`src/rtl/flappy_game_engine.sv`:
```
// Per-frame game-state engine for Flappy VGA: bird physics, pipe scrolling, gap placement,
// collision and IDLE/PLAY/DEAD sequencing. All state advances on frame_tick only.
module flappy_game_engine #(
    parameter int GRAVITY    = 1,
    parameter int FLAP_VEL   = 8,
    parameter int MAX_FALL   = 8,
    parameter int PIPE_SPEED = 2,
    parameter int BIRD_START = 240,
    parameter int PIPE_START = 739,
    parameter int DEAD_HOLD  = 60
) (
    input  logic       clock,
    input  logic       reset,
    input  logic       frame_tick,
    input  logic       flap,
    output logic [8:0] bird_pos,
    output logic [8:0] hole_pos,
    output logic [9:0] pipe_pos,
    output logic [7:0] score,
    output logic [1:0] game_state
);
    typedef enum logic [1:0] {
        ST_IDLE = 2'd0,
        ST_PLAY = 2'd1,
        ST_DEAD = 2'd2
    } state_t;

    localparam logic signed [5:0] GRAVITY_V    = 6'(GRAVITY);
    localparam logic signed [5:0] FLAP_V       = 6'(FLAP_VEL);
    localparam logic signed [5:0] MAX_FALL_V   = 6'(MAX_FALL);
    localparam logic [9:0]        PIPE_SPEED_V = 10'(PIPE_SPEED);
    localparam logic [8:0]        BIRD_START_V = 9'(BIRD_START);
    localparam logic [9:0]        PIPE_START_V = 10'(PIPE_START);
    localparam logic [7:0]        DEAD_HOLD_V  = 8'(DEAD_HOLD);
    localparam logic [8:0]        HOLE_RESET   = 9'd165;

    state_t             r_state;
    logic               r_sync1, r_sync2, r_sync3;
    logic               r_flap_pending;
    logic [7:0]         r_lfsr;
    logic signed [5:0]  r_vel;
    logic [7:0]         r_dead_cnt;
    logic [8:0]         r_bird;
    logic [8:0]         r_hole;
    logic [9:0]         r_pipe;
    logic [7:0]         r_score;

    logic               w_edge;
    logic               w_pend;
    logic               w_lfsr_fb;
    logic [8:0]         w_new_hole;
    logic signed [5:0]  w_vel_grav;
    logic signed [5:0]  w_vel_next;
    logic signed [5:0]  w_vel_after;
    logic signed [9:0]  w_bird_sum;
    logic               w_ceiling;
    logic               w_floor;
    logic [8:0]         w_bird_next;
    logic               w_respawn;
    logic [9:0]         w_pipe_next;
    logic [8:0]         w_hole_next;
    logic [7:0]         w_score_next;
    logic               w_overlap;
    logic               w_miss;
    logic               w_die;

    always_comb begin
        w_edge     = r_sync2 & ~r_sync3;
        // An edge arriving in the tick cycle itself still counts for that tick.
        w_pend     = r_flap_pending | w_edge;
        w_lfsr_fb  = r_lfsr[7] ^ r_lfsr[5] ^ r_lfsr[4] ^ r_lfsr[3];
        w_new_hole = {1'b0, r_lfsr} + 9'd40;

        w_vel_grav  = (r_vel >= MAX_FALL_V - GRAVITY_V) ? MAX_FALL_V : r_vel + GRAVITY_V;
        w_vel_next  = w_pend ? -FLAP_V : w_vel_grav;
        w_bird_sum  = $signed({1'b0, r_bird}) + $signed({{4{w_vel_next[5]}}, w_vel_next});
        w_ceiling   = w_bird_sum < 10'sd50;
        w_floor     = w_bird_sum >= 10'sd479;
        w_vel_after = w_ceiling ? 6'sd0 : w_vel_next;
        if (w_ceiling)
            w_bird_next = 9'd50;
        else if (w_floor)
            w_bird_next = 9'd479;
        else
            w_bird_next = w_bird_sum[8:0];

        w_respawn    = r_pipe <= PIPE_SPEED_V;
        w_pipe_next  = w_respawn ? PIPE_START_V : r_pipe - PIPE_SPEED_V;
        w_hole_next  = w_respawn ? w_new_hole : r_hole;
        w_score_next = (w_respawn && r_score != 8'hFF) ? r_score + 8'd1 : r_score;

        // Collision uses the post-move values, so a respawned pipe never collides.
        w_overlap = (w_pipe_next >= 10'd52) && (w_pipe_next <= 10'd198);
        w_miss    = ({1'b0, w_bird_next} < {1'b0, w_hole_next} + 10'd49) ||
                    ({1'b0, w_bird_next} > {1'b0, w_hole_next} + 10'd151);
        w_die     = w_floor | (w_overlap & w_miss);
    end

    always_ff @(posedge clock) begin
        if (!reset) begin
            r_state        <= ST_IDLE;
            r_sync1        <= 1'b0;
            r_sync2        <= 1'b0;
            r_sync3        <= 1'b0;
            r_flap_pending <= 1'b0;
            r_lfsr         <= 8'hA5;
            r_vel          <= 6'sd0;
            r_dead_cnt     <= 8'd0;
            r_bird         <= BIRD_START_V;
            r_hole         <= HOLE_RESET;
            r_pipe         <= PIPE_START_V;
            r_score        <= 8'd0;
        end else begin
            r_sync1 <= flap;
            r_sync2 <= r_sync1;
            r_sync3 <= r_sync2;
            r_lfsr  <= {r_lfsr[6:0], w_lfsr_fb};

            if (frame_tick)
                r_flap_pending <= 1'b0;
            else if (w_edge)
                r_flap_pending <= 1'b1;

            if (frame_tick) begin
                case (r_state)
                    ST_IDLE: begin
                        if (w_pend) begin
                            r_state <= ST_PLAY;
                            r_score <= 8'd0;
                            r_hole  <= w_new_hole;
                            r_vel   <= 6'sd0;
                        end
                    end
                    ST_PLAY: begin
                        r_vel   <= w_vel_after;
                        r_bird  <= w_bird_next;
                        r_pipe  <= w_pipe_next;
                        r_hole  <= w_hole_next;
                        r_score <= w_score_next;
                        if (w_die) begin
                            r_state    <= ST_DEAD;
                            r_dead_cnt <= 8'd0;
                        end
                    end
                    ST_DEAD: begin
                        if (w_pend && r_dead_cnt == DEAD_HOLD_V) begin
                            r_state    <= ST_IDLE;
                            r_bird     <= BIRD_START_V;
                            r_pipe     <= PIPE_START_V;
                            r_hole     <= HOLE_RESET;
                            r_vel      <= 6'sd0;
                            r_dead_cnt <= 8'd0;
                        end else if (r_dead_cnt != DEAD_HOLD_V) begin
                            r_dead_cnt <= r_dead_cnt + 8'd1;
                        end
                    end
                    default: r_state <= ST_IDLE;
                endcase
            end
        end
    end

    assign bird_pos   = r_bird;
    assign hole_pos   = r_hole;
    assign pipe_pos   = r_pipe;
    assign score      = r_score;
    assign game_state = r_state;
endmodule
```
`config.mk`:
```
export PLATFORM = ihp-sg13g2
export DESIGN_NAME = flappy_game_engine
export DESIGN_NICKNAME = d
export VERILOG_FILES = /design/src/rtl/flappy_game_engine.sv
export SDC_FILE = /design/constraint.sdc
export NUM_CORES = 1
export LEC_CHECK = 0
export BUFFER_PORTS_ARGS = -buffer_cell sg13g2_buf_2
export CAP_MARGIN = 40
export CELL_PAD_IN_SITES_DETAIL_PLACEMENT = 0
export CELL_PAD_IN_SITES_GLOBAL_PLACEMENT = 1
export CORE_AREA = 18 18 143 207
export CTS_CLUSTER_DIAMETER = 40
export DETAILED_ROUTE_END_ITERATION = 8
export DIE_AREA = 0 0 161 225
export HOLD_SLACK_MARGIN = 0.12
export PLACE_DENSITY = 0.9
export SYNTH_ARGS = -nofsm -noshare
export SYNTH_HDL_FRONTEND = slang
export SYNTH_SLANG_ARGS = --single-unit
```
`constraint.sdc`:
```
create_clock -name clock -period 3.1 [get_ports clock]
set_input_delay 0.465 -clock clock [delete_from_list [all_inputs] [get_ports clock]]
set_output_delay 0.465 -clock clock [all_outputs]
set_load 0.01 [all_outputs]
```
==> results.yml, run 1 <==
global_routing:
  grt_overflow: 0
  grt_max_degree: 17
  grt_first_pass_wirelength_microns: 39600
  grt_pass1_vias: 6094
  antenna_found_initial: 0
  grt_usage_pct: 9.40
floorplan:
  die_x_microns: 161
  nWellTaps: 0
  placement_rows: 49
  die_y_microns: 225
  core-area_sq_mm: 0.0230
  dieArea_sq_mm: 0.0362
  start_util_pct: 47.3
  pin_count: 42
route:
  drt_iter0_markers: 613
  routed_wl_microns: 25400
  ant_nets: 0
  wire_per_inst_microns: 25.1
  viasPerCell: 6.63
  routed-via-count: 6705
  dr.pass1.iters: 5
  drc: 0
power:
  p_leak_nw: 711
  ir_drop_mv: 7.45
  p_per_area_mw_per_mm2: 198
cells_and_area:
  final_util_pct: 54.1
  area_delta_synth_final_pct: 14.3
  finalInstanceArea_sq_mm: 0.0125
  drive_gt1_share_pct: 9.99
  layout.nets: 1017
  diodes: 0
  fillCellCount: 1380
yosys:
  syn_area_sq_mm: 0.0109
  syn_inst: 874
  synthTopCellsByArea: "dfrbpq_1 (29%), o21ai_1 (7.2%), a21oi_1 (6.4%), nor2_1 (5.9%), nand2_1 (5.4%)"
  synth_top_area_share_pct: 28.8
  synth-seq-area-share_pct: 28.8
  ys_types: 34
  yosysMostFrequentCell: "nor2_1"
  synth_common_cells: "nor2_1 (89), o21ai_1 (87), nand2_1 (81)"
  ys_warn_count: 1
  avgSynthCellArea_sq_um: 12.5
  synth_seq_cells: 64
  yosys.area.top_type: "dfrbpq_1"
  dominantRegCellSynth: "dfrbpq_1"
clocking:
  clkSinkCount: 64
  clkTransAtPathRegs_ps: 30
  clockBufferDepth: 2
  insertion_delay_ps: 300
  cts_root_buf: "buf_8"
  holdBufCountCts: 0
  cts_max_level: 4
  cts_tree: "done"
  cts_buffers: 17
placed_design:
  port_buffers: 41
  finalWeightedCongestion: 0.505
  dpl.hpwl_microns: 19600
  placed_cell_area_sq_mm: 0.0115
sta:
  drv_fanout: 1
  fmax_ghz: 0.339
  fin_crit_sh_pct: 95.1
  setup_viol: 0
  finalHoldViolCount: 0
  relSlewSlack_pct: 81.7
  drv_slew: 0
  worst_pin_slew_ps: 459
  period_minus_slack_ps: 2950
  fin_worst_skew_ps: 9.77
critical_path:
  path_max_fanout: 8
  end_kind: "flop"
  worstRegToRegCells: 18
  crit_arrival_ps: 3090
  critPathLaunch: "r_vel[0]"
  crit_chain: "buf_8 -> and4_2 -> mux2_1 -> and2_2 -> a22oi_1 -> and4_2 -> xnor2_1 -> buf_1 -> a221oi_1 -> nand2b_1 -> a22oi_1 -> o21ai_1 -> nand3b_1 -> o21ai_1 -> and3_1 -> o21ai_1 -> buf_2 -> a221oi_1"
  slowest_stage: "a221oi_1"
  slowest_delay_ps: 320
  cpMostUsedCell: "o21ai_1"
  crit_path_start_kind: "flop"
  rr_endpoint: "r_dead_cnt[4]"
  path_class: "reg2reg"
  r2r_start: "r_vel[0]"
  path_buf_inv: 3
  worstPathRequired_ps: 3250
  cp_num_cells: 18
  cp-endpoint: "r_dead_cnt[4]"
  rrSetupSlack_ps: 150
  cp_top_family: "simple AND/OR/NAND/NOR gates"
hold_path:
  min_path_type: "reg2reg"
status:
  status: "finished, violations left"
  violations: "max-fanout violations"
run:
  drv_cap: 0
## cell usage in the layout, fill, tap and decap left out, types with 21 or more instances in the layout
| master | synthesis | final |
|---|---|---|
| a221oi_1 | 24 | 24 |
| dfrbpq_1 | 64 | 59 |
| buf_1 | 59 | 93 |
| nand3_1 | 36 | 36 |
| inv_1 | 32 | 32 |
| and2_1 | 24 | 22 |
| a21o_1 | 24 | 22 |
| a21oi_1 | 77 | 76 |
| o21ai_1 | 87 | 87 |
| nor2_1 | 89 | 88 |
| xnor2_1 | 21 | 21 |
| nand2b_1 | 25 | 25 |
| nand2_1 | 81 | 78 |
| a22oi_1 | 29 | 29 |
| tiehi | 1 | 64 |
| buf_2 | 17 | 54 |
| nor3_1 | 31 | 31 |
## cells by family after synthesis
logic type | Yosys count | synth area share (%)
and+or+nand+nor | 400 | 32.7
AOI/OAI and AO/OA | 243 | 22.8
buffers and inverters | 126 | 10.1
DFF | 64 | 28.8
xor gates and xnor gates | 31 | 4.13
muxes | 9 | 1.50
other | 1 | 0.0666
## registers in the layout (all words and copies together) (netlist names)
register / count
r_sync3: 1
pipe_pos: 10
r_sync2: 1
bird_pos: 9
r_vel: 6
r_dead_cnt: 8
game_state: 2
r_flap_pending: 1
score: 8
hole_pos: 9
r_lfsr: 8
r_sync1: 1
## metal layers
metal	up-vias	routed length [microns]	track usage (%)
Metal1	3314	-	-
Metal2	3058	14300	27.8
Metal3	329	9160	11.6
Metal4	4	1970	0.0992
Metal5	-	11	0
## cell type report
class	count	area [sq um]	area share, %
Clock buffer	17	749	6.01
Inverter	34	189	1.51
Multi-Input combinational cell	683	6710	53.9
Sequential cell	64	3140	25.2
Tie cell	64	464	3.73
Timing Repair Buffer	149	1200	9.65
## worst min path at each step
| stage | startpoint | to | slack, ps | cells after the start |
|---|---|---|---|---|
| after global placement | r_sync1 | r_sync2 | 260 | 1 |
| final | r_sync1 | r_sync2 | 270 | 1 |
| after floorplan | r_sync1 | r_sync2 | 250 | 1 |
| after CTS | r_sync1 | r_sync2 | 270 | 1 |
| after global routing | flap | r_sync1 | 270 | 2 |
| after detailed placement | r_sync1 | r_sync2 | 270 | 1 |
## worst reg2reg max path: cells and delay by family (launching register included)
kind | cells | stage delay [ps]
simple gates | 6 | 980
flops | 1 | 220
buf+inv | 3 | 320
compound gates | 7 | 950
xor+xnor | 1 | 130
mux | 1 | 200
## stage by stage
stage	setup slack [ps]	TNS [ps]	total power, mW	instances	hold slack, ps
after floorplan	427	0	1.32	937	249
after global placement	65.9	0	1.37	974	259
after detailed placement	-22.6	-22.6	1.37	974	266
after CTS	56.5	0	2.47	993	274
after global routing	-14.9	-14.9	2.55	1011	271
final	153	0	2.47	1011	266
## what timing repair did
| action | in CTS | in global routing |
|---|---|---|
| endpoints found under the setup margin | 4 | 10 |
| gates resized for setup | 3 | 28 |
| setup buffers | 2 | 18 |
| pin swaps | 3 | 26 |
## where the power goes
part / switching [mW] / total (mW) / internal [mW]
sequential: 0.0179 / 1.13 / 1.12
combinational: 0.151 / 0.245 / 0.0933
clock: 0.318 / 1.09 / 0.771
Note: power is estimated with default switching activity, not from simulation.
==> run 2, diff against run 1 <==
- GPL_TIMING_DRIVEN: not set -> 0
==> run 2 against run 1 <==
  * The flow still finishes with violations (max-fanout violations)
  * Total power grew 0.87%
  * Fmax down 2.5%
  * Design area grew 7.2%
  * Clock power barely moved
  * Critical path depth grew 3
  * Clock skew decreased by 4.5 ps
  * First-iteration DRC count increased by 15%
  * Register-to-register slack got worse by 80 ps
  * Critical path type unchanged
==> results.yml, run 2 (synthesis results as in run 1) <==
sta:
  finalHoldViolCount: 0
  relSlewSlack_pct: 81.3
  fin_worst_skew_ps: 5.23
  fin_crit_sh_pct: 97.5
  drv_fanout: 1
  period_minus_slack_ps: 3020
  fin_tns_setup_ps: 0
  drv_slew: 0
  fmax_ghz: 0.331
  setup_viol: 0
  setup_slack_ps: 77.3
  worst_pin_slew_ps: 468
  rsz0062_at_grt: "yes"
cells_and_area:
  drive_gt1_share_pct: 12.0
  layout.nets: 1082
  fillCellCount: 1384
  diodes: 0
  area_delta_synth_final_pct: 22.5
  largest_reg_flops: 10
  final_common_cell: "buf_1"
  mostFrequentLayoutCells: "buf_1 (124), nor2_1 (87), o21ai_1 (87)"
  instances_no_fill: 1076
critical_path:
  crit_arrival_ps: 3170
  rrSetupSlack_ps: 80
  end_kind: "flop"
  worstPathRequired_ps: 3250
  path_max_fanout: 8
  r2r_start: "pipe_pos[3]"
  path_class: "reg2reg"
  crit_path_start_kind: "flop"
  rr_endpoint: "r_dead_cnt[5]"
  worstRegToRegCells: 21
global_routing:
  grt_first_pass_wirelength_microns: 42400
  grt_usage_pct: 10.2
  grt_overflow: 0
  antenna_found_initial: 0
  grt_pass1_vias: 6341
  grt_max_degree: 17
route:
  wire_per_inst_microns: 25.7
  viasPerCell: 6.53
  dr.pass1.iters: 5
  ant_nets: 0
  routed_wl_microns: 27600
  drc: 0
  routed-via-count: 7029
  drt_iter0_markers: 704
floorplan:
  placement_rows: 49
  die_x_microns: 161
  pin_count: 42
  die_y_microns: 225
  dieArea_sq_mm: 0.0362
  core-area_sq_mm: 0.0230
  nWellTaps: 0
  start_util_pct: 47.3
clocking:
  clockBufferDepth: 2
  cts_root_buf: "buf_8"
  cts_buffers: 17
  clkTransAtPathRegs_ps: 30
  clkSinkCount: 64
  cts_max_level: 4
  insertion_delay_ps: 290
  cts_tree: "done"
hold_path:
  hold_end: "r_sync2"
  min_from: "r_sync1"
  min_delay_path_depth: 1
  min_path_type: "reg2reg"
placed_design:
  finalWeightedCongestion: 0.498
  pre_cts_slack_ps: -477
  dpl.hpwl_microns: 21600
  port_buffers: 40
  placedCellCount: 1025
status:
  status: "finished, violations left"
  violations: "max-fanout violations"
run:
  drv_cap: 0
power:
  ir_drop_mv: 4.13
  p_per_area_mw_per_mm2: 186
  p_leak_nw: 662
-- run 2: changes by cell type in the layout (fill, tap and decap cells not counted), moves of 4 or more --
cell	previous run	this run
buf_1	93	124
buf_2	54	64
buf_4	1	11
buf_8	2	12
buf_16	16	20
dfrbpq_1	59	63
dfrbpq_2	5	1
-- run 2: worst max-delay path by stage --
stage                     depth (start not counted)       endpoint         from
after global routing                             23  r_dead_cnt[5]     r_vel[0]
after detailed placement                         26  r_dead_cnt[5]     r_vel[2]
after floorplan                                  22  r_dead_cnt[5]     r_vel[2]
after global placement                           20  r_dead_cnt[4]     r_vel[2]
after CTS                                        24  r_dead_cnt[5]     r_vel[2]
final                                            21  r_dead_cnt[5]  pipe_pos[3]
-- run 2: metrics by stage --
| step | utilization [%] | area, sq um | power, mW | hold slack, ps |
|---|---|---|---|---|
| 6_report | 58.0 | 13400 | 2.49 | 265 |
| 4_1_cts | 56.2 | 12900 | 2.49 | 269 |
| 2_1_floorplan | - | 11400 | 1.32 | 249 |
| 3_5_place_dp | 52.4 | 12100 | 1.39 | 261 |
| 3_3_place_gp | 50.9 | 11700 | 1.38 | 261 |
| 5_1_grt | 58.0 | 13400 | 2.57 | 293 |
-- run 2: worst max-delay path, cell delays in order (launching register included) --
cell and delay (ps):
dfrbpq_1 180, buf_2 120, nor4_2 170, and4_1 280, buf_2 130, buf_2 140
and3_1 160, o21ai_1 100, buf_2 110, buf_1 140, nor2b_1 100, o21ai_1 40
and4_1 170, a21oi_1 70, o21ai_1 170, nand2b_2 140, o21ai_1 80, o21ai_1 100
and3_2 160, o21ai_1 60, buf_4 110, a221oi_1 140
-- run 2: layout make-up --
type	instances	area, sq um	area share, %
Clock buffer	17	749	5.61
Inverter	34	194	1.45
Timing Repair Buffer	129	1190	8.89
Tie cell	64	464	3.48
Buffer	85	894	6.70
Multi-Input combinational cell	683	6720	50.4
Sequential cell	64	3140	23.5
-- run 2: repair_timing --
item	4_1_cts	5_1_grt
resized for setup	23	34
hold buffers	0	0
pin swaps	19	43
endpoints found under the setup margin	13	10
setup buffers	10	33
-- run 2: report_power, final --
group	total (mW)	switching [mW]	internal, mW
registers	1.12	0.00888	1.11
clock network	1.09	0.314	0.771
logic	0.280	0.169	0.111
total	2.49	0.491	2.00
-- run 2: layer usage --
| metal | track usage (%) | wire length [microns] | vias up | share of wire (%) |
|---|---|---|---|---|
| Metal5 | 0 | 20 | - | 0.072 |
| Metal4 | 0.707 | 2760 | 3 | 10 |
| Metal1 | - | - | 3456 | - |
| Metal3 | 12.3 | 9690 | 383 | 35 |
| Metal2 | 30.1 | 15100 | 3187 | 55 |
==> run 3, diff against run 2 <==
- CORE_AREA: 18 18 143 207 -> 24 24 149 213
- DIE_AREA: 0 0 161 225 -> 0 0 173 237
==> run 3 against run 2 <==
  * The run still ends with max-fanout violations unresolved
  * Cell count increased by 1.2%
  * Worst setup slack improved by 22 ps
  * Worst hold slack got worse by 2.0 ps
  * Register-to-register slack improved by 20 ps
  * Sequential cell count unchanged
  * Wire length increased by 2.2%
  * Global-route usage decreased by 1.1 points
==> results.yml, run 3 (synthesis results as in run 1) <==
status:
  status: "finished, violations left"
  violations: "max-fanout violations"
route:
  ant_nets: 0
  routed_wl_microns: 28200
  viasPerCell: 6.54
  dr.pass1.iters: 5
  drc: 0
  wire_per_inst_microns: 25.9
  drt_iter0_markers: 514
  routed-via-count: 7121
critical_path:
  path_max_fanout: 8
  crit_path_start_kind: "flop"
  slowest_stage: "or3_1"
  end_kind: "flop"
  crit_arrival_ps: 3170
  slowest_delay_ps: 210
  cp_top_family: "simple AND/OR/NAND/NOR gates"
  path_buf_inv: 9
  crit_chain: "buf_8 -> and3_1 -> buf_8 -> buf_8 -> or3_1 -> a21o_2 -> a21o_1 -> and4_1 -> buf_8 -> buf_8 -> buf_8 -> a22oi_1 -> nand2_2 -> a221oi_1 -> buf_2 -> xor2_1 -> nand4_1 -> nor3_1 -> o21ai_1 -> and3_2 -> o21ai_1 -> buf_4 -> buf_1 -> a21oi_2"
  cpMostUsedCell: "buf_8"
  worstPathRequired_ps: 3270
  path_class: "reg2reg"
floorplan:
  core-area_sq_mm: 0.0231
  placement_rows: 49
  pin_count: 42
  die_x_microns: 173
  dieArea_sq_mm: 0.0410
  start_util_pct: 47.1
  die_y_microns: 237
  nWellTaps: 0
clocking:
  insertion_delay_ps: 290
  clkSinkCount: 64
  cts_tree: "done"
  clockBufferDepth: 2
  cts_max_level: 4
  clkTransAtPathRegs_ps: 30
  cts_buffers: 17
  cts_root_buf: "buf_8"
  holdBufCountCts: 0
power:
  netSwitchingFraction_pct: 19.9
  power_frac_comb_pct: 11.2
  seqPwrFrac_pct: 45.1
  p_per_area_mw_per_mm2: 185
  clkPwrFrac_pct: 43.7
  ir_drop_mv: 6.02
  power.internal_mw: 2.00
  p_leak_nw: 670
  finalPower_mw: 2.49
  p_switching_uw: 496
sta:
  period_minus_slack_ps: 3000
  whs_ps: 263
  fin_worst_skew_ps: 3.94
  fmax_ghz: 0.333
  drv_slew: 0
  worst_pin_slew_ps: 459
  fin_crit_sh_pct: 96.8
  finalHoldViolCount: 0
  setup_viol: 0
  rsz0062_at_grt: "yes"
  drv_fanout: 1
  relSlewSlack_pct: 81.7
cells_and_area:
  diodes: 0
  drive_gt1_share_pct: 12.6
  final_common_cell: "buf_1"
  fillCellCount: 1359
  ff_latch_area_sq_mm: 0.00314
  instances_no_fill: 1089
  mostFrequentLayoutCells: "buf_1 (136), o21ai_1 (87), nor2_1 (85)"
  layout.nets: 1095
  area_delta_synth_final_pct: 23.6
  largest_reg_flops: 10
  multi_input_area_sq_mm: 0.00674
global_routing:
  grt_pass1_vias: 6366
  grt_overflow: 0
  grt_first_pass_wirelength_microns: 42900
  grt_usage_pct: 9.11
  antenna_found_initial: 0
  grt_max_degree: 17
placed_design:
  placedCellCount: 1025
  dpl.hpwl_microns: 21800
  port_buffers: 40
  finalWeightedCongestion: 0.479
run:
  drv_cap: 0
hold_path:
  min_path_type: "reg2reg"
## run 3: what timing repair did
item                                    CTS  global route
cloned                                    0             0
endpoints found under the setup margin   12            10
pin swaps                                18            45
resized for setup                        24            45
setup buffers                            22            35
## run 3: layout make-up
type	instances	area share [%]
buffer	85	6.79
clock buffer	17	5.56
inverter	34	1.44
multi-input combinational	683	50.1
sequential	64	23.3
tie	64	3.45
timing repair buffer	142	9.39
## run 3: metrics by stage
step                utilization, %  instance area, sq um  setup WS [ps]  TNS (ps)
global placement              50.7                 11700          -20.2     -50.9
detailed placement            52.2                 12100           -497     -3880
CTS                           56.4                 13000           6.44         0
global route                  58.3                 13500           -103      -531
finish                        58.3                 13500           99.6         0
floorplan                        -                 11400            427         0
## run 3: worst register-to-register path: cells and delay by family, from the launching register on
family / cells / stage delay (ps)
AO/OA/AOI/OAI: 7 / 820
XOR/XNOR: 1 / 110
buffers and inverters: 9 / 830
flip-flops: 1 / 180
AND/OR/NAND/NOR: 7 / 940
## run 3: metal layers
layer | up-vias | GRT usage (%) | wire, microns
Metal1 | 3484 | - | -
Metal2 | 3243 | 26.7 | 15400
Metal3 | 388 | 11.0 | 9920
Metal4 | 6 | 0.921 | 2830
Metal5 | - | 0 | 33
## run 3: worst paths after layout
kind | start | to | slack (ps) | cells past startpoint
max | r_vel[0] | r_dead_cnt[7] | 100 | 24
min | r_sync1 | r_sync2 | 260 | 1
max reg2reg | r_vel[0] | r_dead_cnt[7] | 100 | 24
min reg2reg | r_sync1 | r_sync2 | 260 | 1
## run 3: power groups by stage
stage | logic [mW] | clock network (mW) | registers, mW
6_report | 0.280 | 1.09 | 1.12
5_1_grt | 0.309 | 1.14 | 1.13
4_1_cts | 0.265 | 1.11 | 1.12
3_5_place_dp | 0.259 | 0 | 1.13
3_3_place_gp | 0.249 | 0 | 1.13
2_1_floorplan | 0.188 | 0 | 1.13
